===== src/rtl/mash111_ncl_pkg.sv =====
// Shared types, constants and helpers for the MASH 1-1-1 noise-cancellation stage.
// Optional feature macro: NCL_DITHER_EN (LFSR dither source for the stage-1 LSB).
package mash111_ncl_pkg;

    // Cancellation output: 4-bit signed, spans -3..+4.
    localparam int unsigned Y_W = 4;
    typedef logic signed [Y_W-1:0] ncl_y_t;
    localparam int Y_MIN = -3;
    localparam int Y_MAX = 4;

    // Dither LFSR: x^15 + x^14 + 1, Fibonacci form.
    localparam int unsigned            LFSR_W    = 15;
    localparam logic [LFSR_W-1:0]      LFSR_TAPS = 15'h6000;
    localparam logic [LFSR_W-1:0]      LFSR_SEED = 15'h0001;

    // Clamp a signed value into [lo, hi].
    function automatic int sat_clamp(input int v, input int lo, input int hi);
        int r;
        r = v;
        if (v < lo) begin
            r = lo;
        end else if (v > hi) begin
            r = hi;
        end
        return r;
    endfunction

    // One shift of the Fibonacci LFSR; feedback enters at bit 0.
    function automatic logic [LFSR_W-1:0] lfsr_step(input logic [LFSR_W-1:0] s);
        return {s[LFSR_W-2:0], ^(s & LFSR_TAPS)};
    endfunction

endpackage


===== src/rtl/mash111_ncl_diff.sv =====
// Carry history, MASH 1-1-1 cancellation network and the registered correction y_r.
module mash111_ncl_diff
    import mash111_ncl_pkg::*;
(
    input  logic   clk,
    input  logic   rst_n,
    input  logic   en_i,
    input  logic   c1_i,
    input  logic   c2_i,
    input  logic   c3_i,
    output ncl_y_t y_r_o
);

    logic   r_c1_d1;
    logic   r_c1_d2;
    logic   r_c2_d1;
    logic   r_c2_d2;
    logic   r_c3_d1;
    logic   r_c3_d2;
    ncl_y_t r_y;
    ncl_y_t w_y;

    // y = c1[n-2] + (c2[n-1] - c2[n-2]) + (c3[n] - 2*c3[n-1] + c3[n-2]); modulo-16 math is exact here.
    always_comb begin
        w_y = ncl_y_t'({3'b000, r_c1_d2}
                     + {3'b000, r_c2_d1}
                     - {3'b000, r_c2_d2}
                     + {3'b000, c3_i}
                     - {2'b00, r_c3_d1, 1'b0}
                     + {3'b000, r_c3_d2});
    end

    // History shift and first pipeline stage; everything freezes while en_i is low.
    always_ff @(posedge clk or negedge rst_n) begin
        if (!rst_n) begin
            r_c1_d1 <= 1'b0;
            r_c1_d2 <= 1'b0;
            r_c2_d1 <= 1'b0;
            r_c2_d2 <= 1'b0;
            r_c3_d1 <= 1'b0;
            r_c3_d2 <= 1'b0;
            r_y     <= '0;
        end else if (en_i) begin
            r_c1_d1 <= c1_i;
            r_c1_d2 <= r_c1_d1;
            r_c2_d1 <= c2_i;
            r_c2_d2 <= r_c2_d1;
            r_c3_d1 <= c3_i;
            r_c3_d2 <= r_c3_d1;
            r_y     <= w_y;
        end
    end

    assign y_r_o = r_y;

endmodule


===== src/rtl/mash111_ncl.sv =====
// MASH 1-1-1 noise cancellation plus saturated divide-ratio register and integer-word load handshake.
// Optional feature macro: NCL_DITHER_EN (when undefined, dither_o is tied low).
module mash111_ncl
    import mash111_ncl_pkg::*;
#(
    parameter int unsigned INT_W   = 8,
    parameter int unsigned INT_RST = 32,
    parameter int unsigned DIV_MIN = 8,
    parameter int unsigned DIV_MAX = 255
) (
    input  logic             clk,
    input  logic             rst_n,
    input  logic             en_i,
    input  logic             c1_i,
    input  logic             c2_i,
    input  logic             c3_i,
    input  logic [INT_W-1:0] int_i,
    input  logic             int_load_i,
    output logic             int_ack_o,
    output logic [INT_W-1:0] div_o,
    output logic             div_vld_o,
    output logic             sat_o,
    output logic             sat_sticky_o,
    output logic             dither_o
);

    // Two guard bits keep int + y exact over 0..2^INT_W-1 plus -3..+4.
    localparam int unsigned SUM_W = INT_W + 2;

    ncl_y_t                  w_y_r;
    logic [SUM_W-1:0]        w_sum_u;
    logic signed [SUM_W-1:0] w_sum;
    int                      w_sum_i;
    logic                    w_capture;
    logic                    w_clamp;

    logic [INT_W-1:0]        r_int_active;
    logic                    r_ack;
    logic [INT_W-1:0]        r_div;
    logic                    r_vld;
    logic                    r_sat;
    logic                    r_sticky;

    mash111_ncl_diff u_diff (
        .clk   (clk),
        .rst_n (rst_n),
        .en_i  (en_i),
        .c1_i  (c1_i),
        .c2_i  (c2_i),
        .c3_i  (c3_i),
        .y_r_o (w_y_r)
    );

    // Unclamped ratio and clamp detection; a pending ack blocks a fresh capture.
    always_comb begin
        w_sum_u   = {2'b00, r_int_active} + {{(SUM_W-Y_W){w_y_r[Y_W-1]}}, w_y_r};
        w_sum     = $signed(w_sum_u);
        w_sum_i   = 32'(w_sum);
        w_clamp   = (w_sum_i < int'(DIV_MIN)) || (w_sum_i > int'(DIV_MAX));
        w_capture = int_load_i && !r_ack;
    end

    // Integer word capture and single-cycle acknowledge, independent of en_i.
    always_ff @(posedge clk or negedge rst_n) begin
        if (!rst_n) begin
            r_int_active <= INT_W'(INT_RST);
            r_ack        <= 1'b0;
        end else begin
            r_ack <= w_capture;
            if (w_capture) begin
                r_int_active <= int_i;
            end
        end
    end

    // Second pipeline stage: clamped divide ratio with valid and saturation flags.
    always_ff @(posedge clk or negedge rst_n) begin
        if (!rst_n) begin
            r_div <= INT_W'(INT_RST);
            r_vld <= 1'b0;
            r_sat <= 1'b0;
        end else if (en_i) begin
            r_div <= INT_W'(sat_clamp(w_sum_i, int'(DIV_MIN), int'(DIV_MAX)));
            r_vld <= 1'b1;
            r_sat <= w_clamp;
        end else begin
            r_vld <= 1'b0;
            r_sat <= 1'b0;
        end
    end

    // Sticky clamp flag; a capture in the same cycle wins over a new clamp.
    always_ff @(posedge clk or negedge rst_n) begin
        if (!rst_n) begin
            r_sticky <= 1'b0;
        end else if (w_capture) begin
            r_sticky <= 1'b0;
        end else if (en_i && w_clamp) begin
            r_sticky <= 1'b1;
        end
    end

`ifdef NCL_DITHER_EN
    logic [LFSR_W-1:0] r_lfsr;

    // Free-running dither LFSR, advancing with the modulator cascade.
    always_ff @(posedge clk or negedge rst_n) begin
        if (!rst_n) begin
            r_lfsr <= LFSR_SEED;
        end else if (en_i) begin
            r_lfsr <= lfsr_step(r_lfsr);
        end
    end

    assign dither_o = r_lfsr[0];
`else
    assign dither_o = 1'b0;
`endif

    assign int_ack_o    = r_ack;
    assign div_o        = r_div;
    assign div_vld_o    = r_vld;
    assign sat_o        = r_sat;
    assign sat_sticky_o = r_sticky;

endmodule


===== config.mk =====
export PLATFORM = asap7
export DESIGN_NAME = mash111_ncl
export DESIGN_NICKNAME = d
export VERILOG_FILES = /design/src/rtl/mash111_ncl_pkg.sv /design/src/rtl/mash111_ncl_diff.sv /design/src/rtl/mash111_ncl.sv
export SDC_FILE = /design/constraint.sdc
export NUM_CORES = 1
export LEC_CHECK = 0
export BUFFER_PORTS_ARGS = -buffer_cell BUFx2_ASAP7_75t_R
export CAP_MARGIN = 15
export CORE_MARGIN = 1.2
export CORE_UTILIZATION = 30
export CORNER = TC
export CTS_CLUSTER_SIZE = 24
export DETAILED_ROUTE_END_ITERATION = 10
export PLACE_DENSITY = 0.48
export SYNTH_ARGS = -nofsm -noshare
export SYNTH_HDL_FRONTEND = slang
export SYNTH_SLANG_ARGS = --single-unit

===== constraint.sdc =====
# times in ps, capacitances in fF
create_clock -name clk -period 780 [get_ports clk]
set_input_delay 156 -clock clk [delete_from_list [all_inputs] [get_ports clk]]
set_output_delay 156 -clock clk [all_outputs]
set_load 2 [all_outputs]

Yosys cells after proc, flatten, opt, wreduce, memory -nomap -nowiden

Index checks and enable logic that the tools add are counted.

Flip-flop bits (word level): 30
Bits in latches: 0
RAM bits: 0
Bits in read-only memories: 0
Bits of input ports: 15
Output and inout port bits: 13
Word-level logic and storage cells: 32
Memories kept: 0

$add $sub $neg: 6
Multiply operators: 0
Div/mod/pow operators: 0
Magnitude comparators: 2
Equality and inequality tests: 0
Shifts and indexed selects: 0
Mux-type cells: 6
Bitwise gates (word level): 0
Reduce and logical (&&, ||, !) cells: 5

Operators by type and width:

| operator                                                    | number |
|---|---|
| two-way mux 8 bit                                           | 2 |
| adder 9 x 4 -> 10 bit                                       | 1 |
| > comparator 10 x 9 -> 1 bit, second input constant         | 1 |
| less-than comparator 10 x 5 -> 1 bit, second input constant | 1 |
| adder 4 x 1 -> 4 bit                                        | 2 |
| two-way mux 1 bit                                           | 4 |
| subtractor 4 x 1 -> 4 bit                                   | 1 |
| subtractor 4 x 2 -> 4 bit                                   | 1 |
| adder 1 x 1 -> 2 bit                                        | 1 |
| logical AND 1 bit                                           | 2 |
| nonzero test 2 bit                                          | 1 |
| zero test 1 bit                                             | 1 |
| logical OR 1 bit                                            | 1 |

Depth between registers and ports, before layout

Gate-level depths: netlist of the first run.

Word-level depth: 6
Gate-level depth with buffers: 9

Hierarchy

From an unflattened synthesis of the first run, not the netlist that was laid out.

Cell total of the unflattened synthesis: 204
Area, all modules: 28.489 µm²

Modules (own cells, without submodules):

| module           | instances | cells an instance | area an instance (µm²) | sequential area each (µm²) |
|---|---|---|---|---|
| mash111_ncl      | 1         | 151               | 20.310                 | 7.582 |
| mash111_ncl_diff | 1         | 53                | 8.179                  | 3.791 |

Worst setup path after synthesis of the first run

No wires, ideal clock.

Path kind: reg2reg
Start: register u_diff.r_y[0], in the netlist u_diff.y_r_o[0]
End: register r_div[0], in the netlist div_o[0]
Arrival time: 353.5 ps
Path slack: 404.4 ps
Stages on the path, launching flop included: 10
Period minus slack after synthesis: 375.6 ps
Cells stage by stage: DFFASRHQNx1 -> OR2x2 -> FAx1 -> INVx1 -> MAJx2 -> OR5x1 -> OA211x2 -> AOI21x1 -> OR4x2 -> AO32x1

Word-level cells in the longest chain between the ends: 4

Ends and longest elaborated chain:

| element                      | line                   | source |
|---|---|---|
| start: declaration           | mash111_ncl_diff.sv:20 | `ncl_y_t r_y;` |
| start signal: assignment     | mash111_ncl_diff.sv:50 | `r_y <= w_y;` |
| adder 9 x 4 -> 10 bit *      | mash111_ncl.sv:56      | `w_sum_u = {2'b00, r_int_active} + {{(SUM_W-Y_W){w_y_r[Y_W-1]}}, w_y_r};` |
| > comparator 10 x 9 -> 1 bit | mash111_ncl_pkg.sv:22  | `end else if (v > hi) begin` |
| two-way mux 8 bit            | mash111_ncl_pkg.sv:22  |  |
| two-way mux 8 bit *          | mash111_ncl_pkg.sv:20  | `if (v < lo) begin` |
| end signal: assignment       | mash111_ncl.sv:79      | `r_div <= INT_W'(INT_RST);` |
| end signal: assignment       | mash111_ncl.sv:83      | `r_div <= INT_W'(sat_clamp(w_sum_i, int'(DIV_MIN), int'(DIV_MAX)));` |
| end: declaration             | mash111_ncl.sv:39      | `logic [INT_W-1:0] r_div;` |

Every way passes the cells marked *; elsewhere a longest branch is shown, timed or not.
A chain may end at the register's enable or synchronous reset.

Final worst setup path of the first run

Start: register u_diff.r_y[0], in the netlist u_diff.y_r_o[0]
End: register r_div[1], in the netlist div_o[1]

The elaborated chain is that of the path after synthesis.

==> results of run 1 <==
[sequential cells by signal (all words and copies together), names as in the netlist]
name / cells
div_o: 8
r_int_active: 8
u_diff.y_r_o: 4
div_vld_o: 1
int_ack_o: 1
sat_o: 1
sat_sticky_o: 1
u_diff.r_c1_d1: 1
u_diff.r_c1_d2: 1
u_diff.r_c2_d1: 1
u_diff.r_c2_d2: 1
u_diff.r_c3_d1: 1
u_diff.r_c3_d2: 1
[cells in the mapped netlist]
cell type    count
OR4x1            4
AO21x1          17
OA21x2          10
TIELOx1          1
AOI22x1          3
AO222x2          1
BUFx6f           2
XNOR2x2          9
OR3x1            5
AO221x1          1
TIEHIx1          1
OAI21x1          3
AND5x1           1
AO32x1           3
BUFx3            1
INVx2            1
AND2x2          10
AOI211x1         2
DFFASRHQNx1     30
AND4x1           2
OR5x1            1
OA211x2          1
OR2x2            8
FAx1             3
BUFx2            6
MAJx2            2
NAND2x1         10
AO22x1           1
INVx1           24
OR4x2            1
NOR2x1          12
AOI21x1          8
AND3x1           6
XOR2x2           1
AOI221x1         2
[through the flow]
stage / std cells / instance area (um2) / power, uW / utilization (%)
2_1_floorplan: 222 / 28.46 / 133.9 / -
3_3_place_gp: 307 / 31.52 / 146.5 / 36.34
3_5_place_dp: 307 / 31.52 / 146.5 / 36.34
4_1_cts: 315 / 32.34 / 179.3 / 37.28
5_1_grt: 315 / 32.34 / 185.4 / 37.28
6_report: 315 / 32.34 / 177.6 / 37.28
[per-layer routing]
metal | GRT usage [%] | vias to the layer above | part of all wire (%)
M5 | 1.397 | 0 | 3.4
M1 | - | 718 | -
M4 | 1.698 | 18 | 6.5
M3 | 8.629 | 73 | 48
M2 | 9.666 | 1019 | 41
M7 | 0 | - | 0
M6 | 0 | 0 | 0
[layout by cell type (no fill, tap or decap), types with 2 or more instances in the layout]
cell and instances:
TIEHIx1 30, OR3x1 5, AND2x2 10, OA21x2 10, INVx1 24, FAx1 3
AO32x1 3, AOI211x1 2, OAI21x1 3, AOI21x1 8, AO21x1 17, XNOR2x2 9
MAJx2 2, AND3x1 6, BUFx2 32, OR4x1 4, OR2x2 8, NOR2x1 12
NAND2x1 10, DFFASRHQNx1 30, AOI22x1 3, AND4x1 2, AOI221x1 2
[worst paths after layout]
path                                                to                   startpoint  slack, ps  cells past startpoint
max in group asynchronous  r_int_active[5]$_DFFE_PN1P_                        rst_n        594                      1
max                               div_o[1]$_DFFE_PN0P_  u_diff.y_r_o[0]$_DFFE_PN0P_        383                      9
max reg2reg                       div_o[1]$_DFFE_PN0P_  u_diff.y_r_o[0]$_DFFE_PN0P_        383                      9
min                               div_o[3]$_DFFE_PN0P_         div_o[3]$_DFFE_PN0P_         57                      1
min reg2reg                       div_o[3]$_DFFE_PN0P_         div_o[3]$_DFFE_PN0P_         57                      1
min in group asynchronous         div_o[7]$_DFFE_PN0P_                        rst_n        124                      1
[logic make-up after synthesis]
kind of cell	synth area share [%]
AOI/OAI and AO/OA	21.72
xor gates and xnor gates	5.898
adders and majority gates	3.217
buffers and inverters	7.078
DFF	41.82
other	0.3217
and+or+nand+nor	19.95
[layout make-up]
type | count | area share (%)
Multi-Input combinational cell | 127 | 42.70
Sequential cell | 30 | 35.17
Tap cell | 68 | 6.132
Timing Repair Buffer | 26 | 5.861
Tie cell | 31 | 4.193
Inverter | 25 | 3.427
Clock buffer | 8 | 2.525
[power groups by stage]
stage / Clock (uW) / Combinational [uW] / Sequential [uW]
final: 33.2 / 80.6 / 63.8
after global routing: 35.4 / 85.2 / 64.8
after CTS: 34.0 / 81.4 / 63.9
after detailed placement: 0 / 81.3 / 65.2
after global placement: 0 / 81.3 / 65.3
after floorplan: 0 / 73.8 / 60.1
==> metrics.md, run 1 <==
| Metric | Value |
|---|---|
| Postcts setup bufs | 0 |
| Critical-path top delay cell | DFFASRHQNx1 |
| H-tree levels | 2 |
| RSZ-0062 raised after global routing | false |
| Worst slack at placement | just under 400 ps |
| Crit path max-delay family | simple AND/OR/NAND/NOR gates |
| Post-synth cell types | 35 |
| Final antenna diode count | 0 |
| Drt wl/cell | 1.571 um |
| Max cap viols | 0 |
| Reg power frac | 35.9% |
| Routed WL | 495 um |
| Clock root buffer | BUFx2 |
| Sw Pwr | 65.57 uW |
| Mean post-synth cell area | 0.1409 um2 |
| Buffers and inverters on the worst path | 1 |
| Gr usage total | between 4 and 5% |
| Slew HR | 55.57% |
| Final Setup Violations | 0 |
| Combinational power share | 45.4% |
| CTS Hold Bufs | 0 |
| Vias in the first global route | 1728 |
| Cts bufs inserted | 5 |
| DR DRC count | 0 |
| Grt ovf | 0 |
| PortBufs | 26 |
| HPWL after detailed placement | 372.2 um |
| WL M3 | approximately 240 um |
| Slew @ Worst Pin | approximately 140 ps |
| PnR worst setup slack | 383.1 ps |
| Multi-input gate area | 13.81 um2 |
| Worst-Skew Late Latency | between 50 and 60 ps |
| Row Count | 34 |
| Period utilisation layout | 50.88% |
| Clk sinks | 30 |
| M4 wire len | between 30 and 40 um |
| Initial core utilization | 31.34% |
| Hold_ws | about 57 ps |
| First-pass detailed-route iteration total | 2 |
| Routed vias/inst | 5.803 |
| Largest cells by area after synthesis | DFFASRHQNx1, AO21x1, XNOR2x2, INVx1, NOR2x1 |
| PwrDens | 5491 mW/mm2 |
| Synth Instances | 193 |
| Post-layout net count | 264 |
| Hold/Removal Path Class | register to register |
| Internal power | 112.0 uW |
| Setup crit end kind | register |
| Share of cells above drive strength 1 | 31.58% |
| Sw frac | between 30 and 40% |
| Share of the synthesized area in the top cell type | a little over two fifths |
| Chip width | ~12 um |
| Fillers | 469 |
| Setup CP Type | register to register |
| Largest net degree at the start of global routing | 31 |
| Initial DRC count | 81 |
| Total negative slack | 0 ps |
| PostCTS Resize Cnt | 0 |
| IO Count | 28 |
| M2 Wirelength | 204 um |
| Crit-path max FO | 6 |
| Core Area | 86.75 um2 |
| Seq/Total Area, Yosys | a little over two fifths |
| Yosys warns | 1 |
| First-pass GRT wire length | approximately 790 um |
| Clock Skews | ~5.0 ps |
| Run status | complete, no violations |
| Clk pwr share | 18.7% |
| FF+latch area | ~11 um2 |
| Die area | 142.1 um2 |
| Hold Fails Final Rpt | 0 |
| Pleak | 0.01937 uW |
| Final Wtd Congestion | 0.5436 |
| Fmax achieved | 2520 MHz |
| ANT nets after route | 0 |
| Detailed-route via count | 1828 |
| Worst VDD drop | between 1 and 1.5 mV |
| Clock Pin Slew Worst Setup and Hold Paths | 30 ps |
| Critical path, cell by cell | OR2x2, FAx1, INVx1, MAJx2, OR5x1, OA211x2, AOI21x1, OR4x2, AO32x1 |
| Max Transition Viols Final | 0 |
| Area leader, netlist | DFFASRHQNx1 |
| Crit path time final | between 300 and 400 ps |
| Req. time, crit path | 813 ps |
| Max incr delay on CP | 80 ps |
| Startpoint types | register |
| FF+latch count, synth | 30 |
| CTS tree | built |
| Arrival @ worst endpoint | 430 ps |
| Die height | roughly 12 um |
| Maximum clock path buffer count | 2 |
| Syn-to-layout area delta | 18.93% |
| Mapped cell area | 27.19 um2 |
(Power assumes the default switching activity.)
==> inputs of run 2 (changes only) <==
Settings changed: ABC_AREA from default to 1, PLACE_DENSITY 0.48 to 0.5.
Clock period 780 ps to 330 ps, I/O delays scaled along.
==> run 2 against run 1 <==
Compared with the run above: clock skew decreased by 0.34 ps; first-iteration DRC count decreased by 85%; global-route usage decreased by 0.29 points.
==> metrics.md, run 2 <==
| Metric | Value |
|---|---|
| Hold Fails Final Rpt | 0 (unchanged) |
| Fmax achieved | 3190 MHz (was 2520 MHz) |
| RSZ-0062 raised after global routing | false (unchanged) |
| Most common cell after layout, fill and taps aside | INVx1 (was BUFx2) |
| IO Count | 28 (unchanged) |
| Gr usage total | 4.097% (was 4.385%) |
| ANT nets after route | 0 (unchanged) |
| Share of cells above drive strength 1 | 30.92% (was 31.58%) |
| Run status | complete, no violations (unchanged) |
| HPWL after detailed placement | 351.8 um (was 372.2 um) |
| Max Transition Viols Final | 0 (unchanged) |
| Chip width | 11.93 um (was 11.92 um) |
| Largest net degree at the start of global routing | 31 (unchanged) |
| DR DRC count | 0 (unchanged) |
| Setup crit end kind | register (unchanged) |
| Initial DRC count | 12 (was 81) |
| Post-synth top cells | INVx1, DFFASRHQNx1, NOR2x1 (was DFFASRHQNx1, INVx1, AO21x1) |
| CTS Hold Bufs | 0 (unchanged) |
| Pleak | 0.02011 uW (was 0.01937 uW) |
| Mean post-synth cell area | 0.1404 um2 (was 0.1409 um2) |
| Largest cells by area after synthesis | DFFASRHQNx1, NOR2x1, INVx1, AOI21x1, XOR2x2 (was DFFASRHQNx1, AO21x1, XNOR2x2, INVx1, NOR2x1) |
| Area leader, netlist | DFFASRHQNx1 (unchanged) |
| Period utilisation layout | 94.99% (was 50.88%) |
| Routed WL | 440 um (was 495 um) |
| Post-synth cell types | 33 (was 35) |
| CTS tree | built (unchanged) |
| Syn-to-layout area delta | 22.86% (was 18.93%) |
| Max layer used | M5 (unchanged) |
| Vias in the first global route | 1593 (was 1728) |
| Primary FF master, synth | DFFASRHQNx1 (unchanged) |
| Slew @ Worst Pin | 133.7 ps (was 142.2 ps) |
| Slew HR | 58.23% (was 55.57%) |
| First-pass GRT wire length | 727 um (was 792 um) |
| Worst VDD drop | 2.640 mV (was 1.136 mV) |
| R2R cell count | 11 (was 9) |
| Async SR Flop Fraction | 100.0% (unchanged) |
| Die height | 11.93 um (was 11.92 um) |
| M4 wire len | 43 um (was 32 um) |
| Startpoint types | register (unchanged) |
| Synth Instances | 194 (was 193) |
| Setup CP Type | register to register (unchanged) |
| FF+latch area | 11.37 um2 (unchanged) |
| Routed vias/inst | 5.094 (was 5.803) |
| WL M3 | 185 um (was 240 um) |
| FF+latch count, synth | 30 (unchanged) |
| Final antenna diode count | 0 (unchanged) |
| Core Area | 86.75 um2 (unchanged) |
| Critical path, cell by cell | NOR2x1, INVx1, FAx1, INVx1, NOR3x1, NOR2x1, XOR2x2, NAND2x1, OAI21x1, NAND2x2, AOI21x1 (was OR2x2, FAx1, INVx1, MAJx2, OR5x1, OA211x2, AOI21x1, OR4x2, AO32x1) |
| Hold/Removal Path Class | primary input to register (was register to register) |
| Final Setup Violations | 0 (unchanged) |
| Final Cell Area | 33.46 um2 (was 32.34 um2) |
| Initial core utilization | 31.39% (was 31.34%) |
| Clock Skews | 4.686 ps (was 5.022 ps) |
| M2 Wirelength | 197 um (was 204 um) |
| Arrival @ worst endpoint | 346 ps (was 430 ps) |
| Drt wl/cell | 1.333 um (was 1.571 um) |
| Multi-input gate area | 13.28 um2 (was 13.81 um2) |
| Total negative slack | 0 ps (unchanged) |
| Die area | 142.3 um2 (was 142.1 um2) |
| Share of the synthesized area in the top cell type | 41.76% (was 41.82%) |
| Clock Pin Slew Worst Setup and Hold Paths | 32 ps (was 30 ps) |
| Seq/Total Area, Yosys | 41.76% (was 41.82%) |
| Max cap viols | 0 (unchanged) |
| Maximum clock path buffer count | 2 (unchanged) |
| PortBufs | 26 (unchanged) |
| Count leader, synth | INVx1 (was DFFASRHQNx1) |
| Req. time, crit path | 362 ps (was 813 ps) |
| Hold Crit Depth | 2 (was 1) |
| Yosys warns | 1 (unchanged) |
| Row Count | 34 (unchanged) |
| Critical-path top delay cell | DFFASRHQNx1 (unchanged) |
| First-pass detailed-route iteration total | 2 (unchanged) |
| Clk sinks | 30 (unchanged) |
| Most frequent cells in the layout | INVx1, BUFx2, DFFASRHQNx1, TIEHIx1, NOR2x1 (was BUFx2, DFFASRHQNx1, TIEHIx1) |
| Detailed-route via count | 1681 (was 1828) |
| Crit-path max FO | 3 (was 6) |
| Worst-Skew Late Latency | 51 ps (about the same) |
| Mapped cell area | 27.24 um2 (was 27.19 um2) |
| H-tree levels | 2 (unchanged) |
| Max incr delay on CP | 69 ps (was 80 ps) |
| Final Wtd Congestion | 0.5368 (was 0.5436) |
| Post-layout net count | 279 (was 264) |
| Grt ovf | 0 (unchanged) |
| Area after DPL | 32.18 um2 (was 31.52 um2) |
| Cts bufs inserted | 5 (unchanged) |
| Clock root buffer | BUFx2 (unchanged) |
| Fillers | 466 (was 469) |
| PwrDens | 13410 mW/mm2 (was 5491 mW/mm2) |
| Crit path time final | 313.5 ps (was 396.9 ps) |
## run 2: changes by cell type in the layout (fill, tap and decap cells not counted), moves of 6 or more
cell	before	now
BUFx3	0	11
XNOR2x2	9	3
INVx1	24	32
XOR2x2	1	8
NOR2x1	12	25
## run 2: cells by family after synthesis
| family | after synthesis | share of synthesized area, % |
|---|---|---|
| AO/OA/AOI/OAI | 46 | 18.63 |
| XOR/XNOR | 12 | 7.120 |
| adder cells (fa/ha/maj) | 3 | 2.248 |
| buffers and inverters | 43 | 9.154 |
| flip-flops | 30 | 41.76 |
| other | 2 | 0.3212 |
| AND/OR/NAND/NOR | 58 | 20.77 |
## run 2: through the flow
step | cells | total power [uW] | utilization, % | hold slack [ps] | worst slack, ps
6_report | 330 | 448.8 | 38.57 | 28.20 | 16.52
5_1_grt | 330 | 470.0 | 38.57 | 23.05 | 2.687
4_1_cts | 325 | 446.1 | 38.05 | 26.91 | 4.120
3_5_place_dp | 317 | 368.5 | 37.09 | 58.49 | 6.551
3_3_place_gp | 317 | 368.1 | 37.09 | 57.11 | 11.92
2_1_floorplan | 223 | 328.8 | - | 39.33 | 16.67
## run 2: what timing repair did
| item | 4_1_cts | 5_1_grt |
|---|---|---|
| endpoints found under the hold margin | 0 | 0 |
| gates resized for setup | 0 | 1 |
| setup buffers | 0 | 5 |
| endpoints found under the setup margin | 0 | 7 |
## run 2: layer usage
| layer | GRT usage, % | vias up |
|---|---|---|
| M7 | 0 | - |
| M6 | 0 | 0 |
| M5 | 1.300 | 0 |
| M4 | 2.147 | 12 |
| M3 | 6.912 | 66 |
| M2 | 9.891 | 910 |
| M1 | - | 693 |
## run 2: final timing paths
check | endpoint | slack [ps] | startpoint
min reg2reg | div_o[2]$_DFFE_PN0P_ | 56 | div_o[2]$_DFFE_PN0P_
max in group asynchronous | div_o[5]$_DFFE_PN1P_ | 230 | rst_n
max | sat_sticky_o$_DFFE_PN0P_ | 17 | u_diff.y_r_o[0]$_DFFE_PN0P_
min in group asynchronous | u_diff.r_c3_d1$_DFFE_PN0P_ | 32 | rst_n
min | u_diff.r_c2_d1$_DFFE_PN0P_ | 28 | c2_i
max reg2reg | sat_sticky_o$_DFFE_PN0P_ | 17 | u_diff.y_r_o[0]$_DFFE_PN0P_
## run 2: worst max-delay path: cells and delay by family, from the launching register on
kind | cells | cell delay, ps
buf+inv | 2 | 43
compound gates | 2 | 34
simple gates | 5 | 84
xor+xnor | 1 | 36
flops | 1 | 69
fa+ha+maj | 1 | 27
## run 2: report_power, final
group / internal (uW) / switching [uW]
sequential: 126 / 21.9
combinational: 104 / 118
clock: 39.6 / 39.4
## run 2: cell type report
type	count	share of cell area (%)
clock buffer	7	2.222
tap	68	5.926
tie	31	4.052
multi-input combinational	119	39.70
inverter	36	4.880
timing repair buffer	38	8.976
sequential	30	33.99
clock inverter	1	0.2614
